===== src/rtl/shift_reg_univ.sv =====
// Universal WIDTH-bit shift register: hold, load, shift, rotate, clear and LFSR step,
// with registered complement, serial-out and zero-flag outputs.
module shift_reg_univ #(
    parameter int unsigned       WIDTH = 8,
    parameter logic [WIDTH-1:0]  TAPS  = 8'hB8,
    parameter logic [WIDTH-1:0]  SEED  = {{(WIDTH-1){1'b0}}, 1'b1}
) (
    input  logic             clk,
    input  logic             rst,
    input  logic             en,
    input  logic [2:0]       mode,
    input  logic [WIDTH-1:0] d,
    input  logic             si,
    output logic [WIDTH-1:0] q,
    output logic [WIDTH-1:0] qb,
    output logic             so,
    output logic             zero
);

    typedef enum logic [2:0] {
        MODE_HOLD  = 3'b000,
        MODE_SHR   = 3'b001,
        MODE_SHL   = 3'b010,
        MODE_LOAD  = 3'b011,
        MODE_ROR   = 3'b100,
        MODE_ROL   = 3'b101,
        MODE_LFSR  = 3'b110,
        MODE_CLEAR = 3'b111
    } mode_e;

    logic [WIDTH-1:0] q_q, q_d;
    logic [WIDTH-1:0] qb_q, qb_d;
    logic             so_q, so_d;
    logic             zero_q, zero_d;
    logic             lfsr_fb;

    assign lfsr_fb = ^(q_q & TAPS);

    always_comb begin
        // NOTE: every signal gets a default first so no path through the case leaves it unassigned (no latch).
        q_d = q_q;
        so_d = so_q;
        if (en) begin
            unique case (mode_e'(mode))
                MODE_HOLD: ;
                MODE_SHR: begin
                    q_d  = {si, q_q[WIDTH-1:1]};
                    so_d = q_q[0];
                end
                MODE_SHL: begin
                    q_d  = {q_q[WIDTH-2:0], si};
                    so_d = q_q[WIDTH-1];
                end
                MODE_LOAD: q_d = d;
                MODE_ROR: begin
                    q_d  = {q_q[0], q_q[WIDTH-1:1]};
                    so_d = q_q[0];
                end
                MODE_ROL: begin
                    q_d  = {q_q[WIDTH-2:0], q_q[WIDTH-1]};
                    so_d = q_q[WIDTH-1];
                end
                MODE_LFSR: begin
                    // An all-zero register would lock the LFSR; escape to SEED in one step.
                    q_d  = (q_q == '0) ? SEED : {q_q[WIDTH-2:0], lfsr_fb};
                    so_d = q_q[WIDTH-1];
                end
                MODE_CLEAR: begin
                    q_d  = '0;
                    so_d = 1'b0;
                end
                default: ;
            endcase
        end
        // Derived from the next q so they register on the same edge as q itself.
        qb_d   = ~q_d;
        zero_d = (q_d == '0);
    end

    always_ff @(posedge clk) begin
        // NOTE: sequential state uses non-blocking assignments so all flops update from pre-edge values.
        if (rst) begin
            q_q    <= '0;
            qb_q   <= '1;
            so_q   <= 1'b0;
            zero_q <= 1'b1;
        end else begin
            q_q    <= q_d;
            qb_q   <= qb_d;
            so_q   <= so_d;
            zero_q <= zero_d;
        end
    end

    assign q    = q_q;
    assign qb   = qb_q;
    assign so   = so_q;
    assign zero = zero_q;

endmodule


===== config.mk =====
export PLATFORM = asap7
export DESIGN_NAME = shift_reg_univ
export DESIGN_NICKNAME = d
export VERILOG_FILES = /design/src/rtl/shift_reg_univ.sv
export SDC_FILE = /design/constraint.sdc
export NUM_CORES = 1
export LEC_CHECK = 0
export BUFFER_PORTS_ARGS = -buffer_cell BUFx2_ASAP7_75t_R
export CORE_UTILIZATION = 56
export CORNER = TC
export CTS_BUF_LIST = BUFx8_ASAP7_75t_R BUFx16f_ASAP7_75t_R
export CTS_CLUSTER_SIZE = 30
export DETAILED_ROUTE_END_ITERATION = 6
export HOLD_SLACK_MARGIN = 12.0
export PLACE_DENSITY_LB_ADDON = 0.08
export REMOVE_ABC_BUFFERS = 1
export SLEW_MARGIN = 30
export SYNTH_ARGS = -nofsm -noshare
export SYNTH_HDL_FRONTEND = slang
export SYNTH_SLANG_ARGS = --single-unit

===== constraint.sdc =====
# times in ps, capacitances in fF
create_clock -name clk -period 420 [get_ports clk]
set_input_delay 84 -clock clk [delete_from_list [all_inputs] [get_ports clk]]
set_output_delay 84 -clock clk [all_outputs]
set_load 5 [all_outputs]

Word level (Yosys, flattened, before mapping)
Index checks and enable logic that the tools add are counted.
{ "word_totals": {"wordCells": 23, "regBits": 18} }
{ "op_classes": {"muxes": 4, "reduce_logical": 7, "n_bitwise": 1, "eq_ne": 7} }
{ "op_table": {"columns": ["cell", "count"], "rows": [
  ["8-bit one-hot mux with 7 select lines", 1],
  ["8-bit zero test", 2],
  ["8-bit two-way mux", 2],
  ["3-bit == test (second input constant)", 4],
  ["8-bit inverter", 1],
  ["8-bit XOR reduction", 1],
  ["3-bit by 2-bit == test with 1-bit output (second input constant)", 2],
  ["3-bit by 1-bit == test with 1-bit output (second input constant)", 1],
  ["1-bit one-hot mux with 3 select lines", 1],
  ["3-bit nonzero test", 1],
  ["3-bit OR reduction", 1],
  ["2-bit AND reduction", 1],
  ["2-bit OR reduction", 1]
]} }

Depth between registers and ports, before layout
Gate-level depths: netlist of the first run.
{ "logic_depth": {"depth_word": 5, "depth_mapped": 7} }

Least setup slack after synthesis of the first run
No wires, ideal clock.
{ "synth_timing": {"path_kind": "input -> register", "from": "in mode[1]", "to": "reg zero_q, in the netlist zero", "setup_slack_ps": 147.3, "setup_time_ps": 20.2, "stages": 7, "n_path_buf": 2, "arrival_time_ps": 252.5, "cell_sequence": "BUFx4f > BUFx4f > NAND2x2 > AO21x1 > AO32x1 > AND4x1 > AO31x2"} }
{ "synth_between": {"elab_chain_cells": 4} }
{ "synth_rtl": {"columns": ["element", "line", "source"], "rows": [
  ["from (decl)", "11", "input logic [2:0] mode,"],
  ["3-bit == test, or another cell as far along", "44", "unique case (mode_e'(mode))"],
  ["8-bit one-hot mux with 7 select lines (*)", "44", null],
  ["8-bit two-way mux (*)", "43", "if (en) begin"],
  ["8-bit zero test (*)", "77", "zero_d = (q_d == '0);"],
  ["to (signal assigned)", "91", "zero_q <= zero_d;"],
  ["to (decl)", "34", "logic zero_q, zero_d;"]
]} }
Mark *: on every way between the ends. The rest lies on a longest branch, timed or not.
A chain may end at the register's enable or synchronous reset.

Worst setup path after layout of the first run
Ends and elaborated chain as after synthesis.

==> results of run 1 <==
worst max-delay path by stage:
stage / startpoint / end / slack (ps) / depth (start not counted)
CTS: mode[1] / zero$_SDFF_PP1_ / 165 / 7
detailed placement: mode[1] / zero$_SDFF_PP1_ / 112 / 7
global placement: mode[1] / zero$_SDFF_PP1_ / 115 / 6
global route: mode[1] / zero$_SDFF_PP1_ / 158 / 7
finish: mode[1] / zero$_SDFF_PP1_ / 162 / 7
floorplan: mode[0] / zero$_SDFF_PP1_ / 172 / 6
power by group through the flow:
stage | sequential [W] | combinational, W | clock (W)
after CTS | 0.0000592 | 0.0000397 | 0.0000482
after global routing | 0.0000594 | 0.0000413 | 0.0000499
after floorplan | 0.0000598 | 0.0000286 | 0
after global placement | 0.0000606 | 0.0000393 | 0
after detailed placement | 0.0000606 | 0.0000395 | 0
final | 0.0000592 | 0.0000396 | 0.0000482
through the flow:
step / hold WS [ps] / std cells / cell area [um2] / utilization / power (W)
finish: 59.5 / 204 / 18.9 / 0.711 / 0.000147
global route: 61.8 / 204 / 18.9 / 0.711 / 0.000151
CTS: 60.3 / 204 / 18.9 / 0.711 / 0.000147
detailed placement: 59.5 / 200 / 18.2 / 0.684 / 0.000100
global placement: 58.8 / 200 / 18.2 / 0.684 / 0.0000999
floorplan: 55.8 / 130 / 14.8 / - / 0.0000885
layout by cell type (no fill, tap or decap), types with 2 or more instances in the layout:
| cell | Yosys | layout |
|---|---|---|
| AND3x1 | 2 | 2 |
| AND4x1 | 4 | 4 |
| AO21x1 | 23 | 23 |
| AO32x1 | 7 | 7 |
| BUFx2 | 2 | 32 |
| BUFx8 | 0 | 4 |
| DFFHQNx1 | 18 | 18 |
| INVx1 | 34 | 34 |
| NAND2x1 | 4 | 4 |
| NOR2x1 | 7 | 7 |
| OA21x2 | 9 | 9 |
| OR2x2 | 5 | 5 |
| OR3x1 | 3 | 3 |
| XNOR2x2 | 2 | 2 |
kinds of logic after synthesis:
group	after synthesis	share of synthesized area
buffers and inverters	42	0.148
flip-flops	18	0.338
AND/OR/NAND/NOR	28	0.171
AO/OA/AOI/OAI	46	0.311
XOR/XNOR	3	0.0310
area by class of cell:
type	count	area, um2
Multi-Input combinational cell	77	7.96
Fill cell	153	7.70
Sequential cell	18	5.25
Timing Repair Buffer	32	2.33
Inverter	35	1.55
Tap cell	38	1.11
Clock buffer	4	0.700
flip-flops by register name, indices dropped and copies added (netlist names):
name / count
q: 8
qb: 8
so: 1
zero: 1
layer usage:
layer | track usage | vias up | share of wire
M1 | - | 505 | -
M2 | 0.144 | 593 | 0.36
M3 | 0.144 | 77 | 0.50
M4 | 0.0366 | 21 | 0.099
M5 | 0.0174 | 0 | 0.042
M6 | 0 | 0 | 0
M7 | 0 | - | 0
==> results.cfg, run 1 <==
[outcome]
outcome = finished clean

[placement]
gp_congestion = 0.529
io_buffers = 32
dp_slack_ps = 112
dp_hpwl_um = 225

[logic_synthesis]
yosys-top-cells-area = DFFHQNx1 (34%), AO21x1 (13%), INVx1 (9.6%), OA21x2 (5.9%), AO32x1 (5.3%)
synthArstFlopShare = 0
synth-seq-cells = 18
syn-instance-count = 137
synthFlopType = DFFHQNx1
ys_types = 28
synth.top_cells.by_count = INVx1 (34), AO21x1 (23), DFFHQNx1 (18), OA21x2 (9)
synth_top_area_share = 0.338
yosysSeqAreaShare = 0.338
syn_area_um2 = 15.5
synth_most_common_cell = INVx1
yosys_warnings = 1
synth_largest_area_cell = DFFHQNx1
avgSynthCellArea_um2 = 0.113

[global_route]
grt_max_degree = 17
grt_first_pass_wirelength_um = 473
grt_pass1_vias = 1129
grt_overflow = 0
grt_usage = 0.0704

[pwr]
powerDensity_nw_per_um2 = 7780
max-vdd-ir-drop_mv = 4.38
p_leak_nw = 15.2
p_clk_frac = 0.328
p_comb_frac = 0.269
p_int_w = 0.000106
netSwitchingFraction = 0.281
power_frac_seq = 0.403
p_sw_w = 0.0000413

[route]
drt-vias-per-instance = 5.86
drc_errors = 0
routed-wl-m3_um = 142
drtAntennaViolNets = 0
wl_m2_um = 101
vias = 1196
wl_um = 284
first_pass_iters = 3
route.m4.wl_um = 28
drt_iter0_markers = 45
wl_per_cell_um = 1.39

[cells_and_area]
fin_nets = 182
drive_above_1_share = 0.367
antenna_cells = 0
syn2layout_area_growth_pct = 21.8

[timing]
max_slew_margin = 0.797
worstMarginPinSlew_ps = 64.9
fin_setup_tns_ps = 0
setup_ws_ps = 162
rsz0062_at_grt = false
slew_violations = 0
hold_viol = 0
setup_viol = 0
fmax_ghz = 3.88
skew_ps = 1.75
fin_crit_ps = 258
fin_crit_sh = 0.613

[critical_path]
reg2reg_from = q[7]$_SDFF_PP0_
cpPeakStageDelay_ps = 36
setup.worst_path.end_class = register
reg2reg_depth = 6
start_kind = primary input
rrSetupSlack_ps = 180
critPathKind = in -> reg
cp_cell_sequence = BUFx2, NAND2x1, OR2x2, OA21x2, AO32x1, AND4x1, AO31x2
cp.required_ps = 453
critPathTopFamily = simple AND/OR/NAND/NOR gates
worstPathMaxFanout = 16
arrival_ps = 291
r2r_end = qb[0]$_SDFF_PP1_
crit_slowest_cell = BUFx2
cp_num_buf_inv = 1

[clocking]
cts_resized = 0
clk_latency_ps = 44
cts_root_buf = BUFx8
hold_buffers = 0
cts_buffer_depth = 2
cts_num_sinks = 18
clkSlewWorstSetupHoldPaths_ps = 14
cts_htree_levels = 1
post-cts-setup-buffers = 0
cts_tree = done
cts_buffers = 3

[die]
num_rows = 19
start_util = 0.583
coreArea_um2 = 26.6
dieArea_um2 = 52.8
ioPinCount = 33
die_x_um = 7.26
die_y_um = 7.26

[min_path]
hold_class = reg -> reg
whs_path_depth = 1
holdPathEnd = so$_SDFFE_PP0P_
hp-start = so$_SDFFE_PP0P_

[job]
cap_violations = 0
No activity file was read; power rests on OpenSTA's default activity.
==> run 2: changes to the inputs <==
Settings changed: CORE_UTILIZATION 56 to 52.
Clock period 420 ps to 257 ps, I/O delays scaled along.
==> results.cfg, run 2 (synthesis results as in run 1) <==
[outcome]
outcome = finished clean

[timing]
hold_viol = 0
fin_setup_tns_ps = 0
setup_ws_ps = 23.2
fin_crit_ps = 234
fin_crit_sh = 0.910
fmax_ghz = 4.28
worstMarginPinSlew_ps = 56.5
skew_ps = 1.30
fin_hold_ws_ps = 40.1
rsz0062_at_grt = false
max_slew_margin = 0.823
slew_violations = 0
setup_viol = 0

[min_path]
hp-start = rst
hold_class = in -> reg

[pwr]
max-vdd-ir-drop_mv = 7.25
p_leak_nw = 17.1
powerDensity_nw_per_um2 = 12200
p_total_w = 0.000248

[critical_path]
critPathKind = reg -> reg
setup.worst_path.end_class = register
start_kind = register
arrival_ps = 274
setup.worst_path.start = q[3]$_SDFF_PP0_
reg2reg_from = q[3]$_SDFF_PP0_
cp.required_ps = 297
worstPathMaxFanout = 6

[placement]
gp_congestion = 0.499
dp_slack_ps = -5.01
io_buffers = 32
dp_hpwl_um = 246
placed_area_um2 = 19.6

[global_route]
grt_pass1_vias = 1240
grt_first_pass_wirelength_um = 514
grt_max_degree = 12
grt_overflow = 0
grt_usage = 0.0678

[route]
wl_um = 298
drc_errors = 0
first_pass_iters = 4
drt-vias-per-instance = 5.79
vias = 1274
drt_iter0_markers = 56
wl_per_cell_um = 1.35
drtAntennaViolNets = 0

[cells_and_area]
final_cell_mix = INVx1 (34), BUFx2 (32), AO21x1 (23), DFFHQNx1 (18), BUFx3 (16)
regArea_um2 = 5.25
drive_above_1_share = 0.423
fin_nets = 198
final_area_um2 = 20.3
layout_commonest_cell = INVx1
fillers = 157
antenna_cells = 0
syn2layout_area_growth_pct = 30.8
multiInputGateArea_um2 = 7.96

[die]
start_util = 0.560
coreArea_um2 = 27.7
dieArea_um2 = 55.7
die_y_um = 7.46
ioPinCount = 33
die_x_um = 7.46
num_rows = 19

[clocking]
cts_buffers = 3
clk_latency_ps = 44
cts_num_sinks = 18
cts_tree = done
clkSlewWorstSetupHoldPaths_ps = 14
cts_buffer_depth = 2
post-cts-setup-buffers = 0
cts_root_buf = BUFx8
cts_resized = 0
cts_htree_levels = 1
hold_buffers = 0

[job]
cap_violations = 0
==> run 2: cell count changes in the layout (fill, tap and decap cells not counted) <==
cell   previous run  this run
BUFx3             0        16
==> run 2: cell type report <==
| cell class | count | share of cell area |
|---|---|---|
| multi-input combinational | 77 | 0.392 |
| sequential | 18 | 0.259 |
| timing repair buffer | 48 | 0.184 |
| inverter | 35 | 0.0761 |
| tap | 38 | 0.0546 |
| clock buffer | 4 | 0.0345 |
==> run 2: path summary, 6_finish.rpt <==
kind | depth (start not counted) | endpoint | slack, ps
setup / recovery | 6 | qb[0]$_SDFF_PP1_ | 23
hold / removal | 2 | so$_SDFFE_PP0P_ | 40
setup reg to reg | 6 | qb[0]$_SDFF_PP1_ | 23
hold reg to reg | 1 | so$_SDFFE_PP0P_ | 59
==> run 2: layer usage <==
layer	up-vias	wire, um	track usage
M1	537	-	-
M2	646	112	0.144
M3	70	143	0.133
M4	21	23	0.0275
M5	0	19	0.0273
M6	0	0	0
M7	-	0	0
==> run 2: power by group <==
part / total [W] / internal [W] / switching (W)
combinational: 0.0000739 / 0.0000360 / 0.0000379
sequential: 0.0000958 / 0.0000909 / 0.00000487
clock: 0.0000784 / 0.0000526 / 0.0000258
==> run 2: stage by stage <==
step | instances | util
after global routing | 220 | 0.733
after global placement | 216 | 0.707
after CTS | 220 | 0.733
after floorplan | 130 | -
final | 220 | 0.733
after detailed placement | 216 | 0.707
==> run 2: critical path, stage by stage, from the launching register on <==
cell and delay [ps]:
DFFHQNx1 69, XOR2x2 46, AOI22x1 11, OA21x2 19, OR3x1 29, AO22x2 31
OR2x2 24
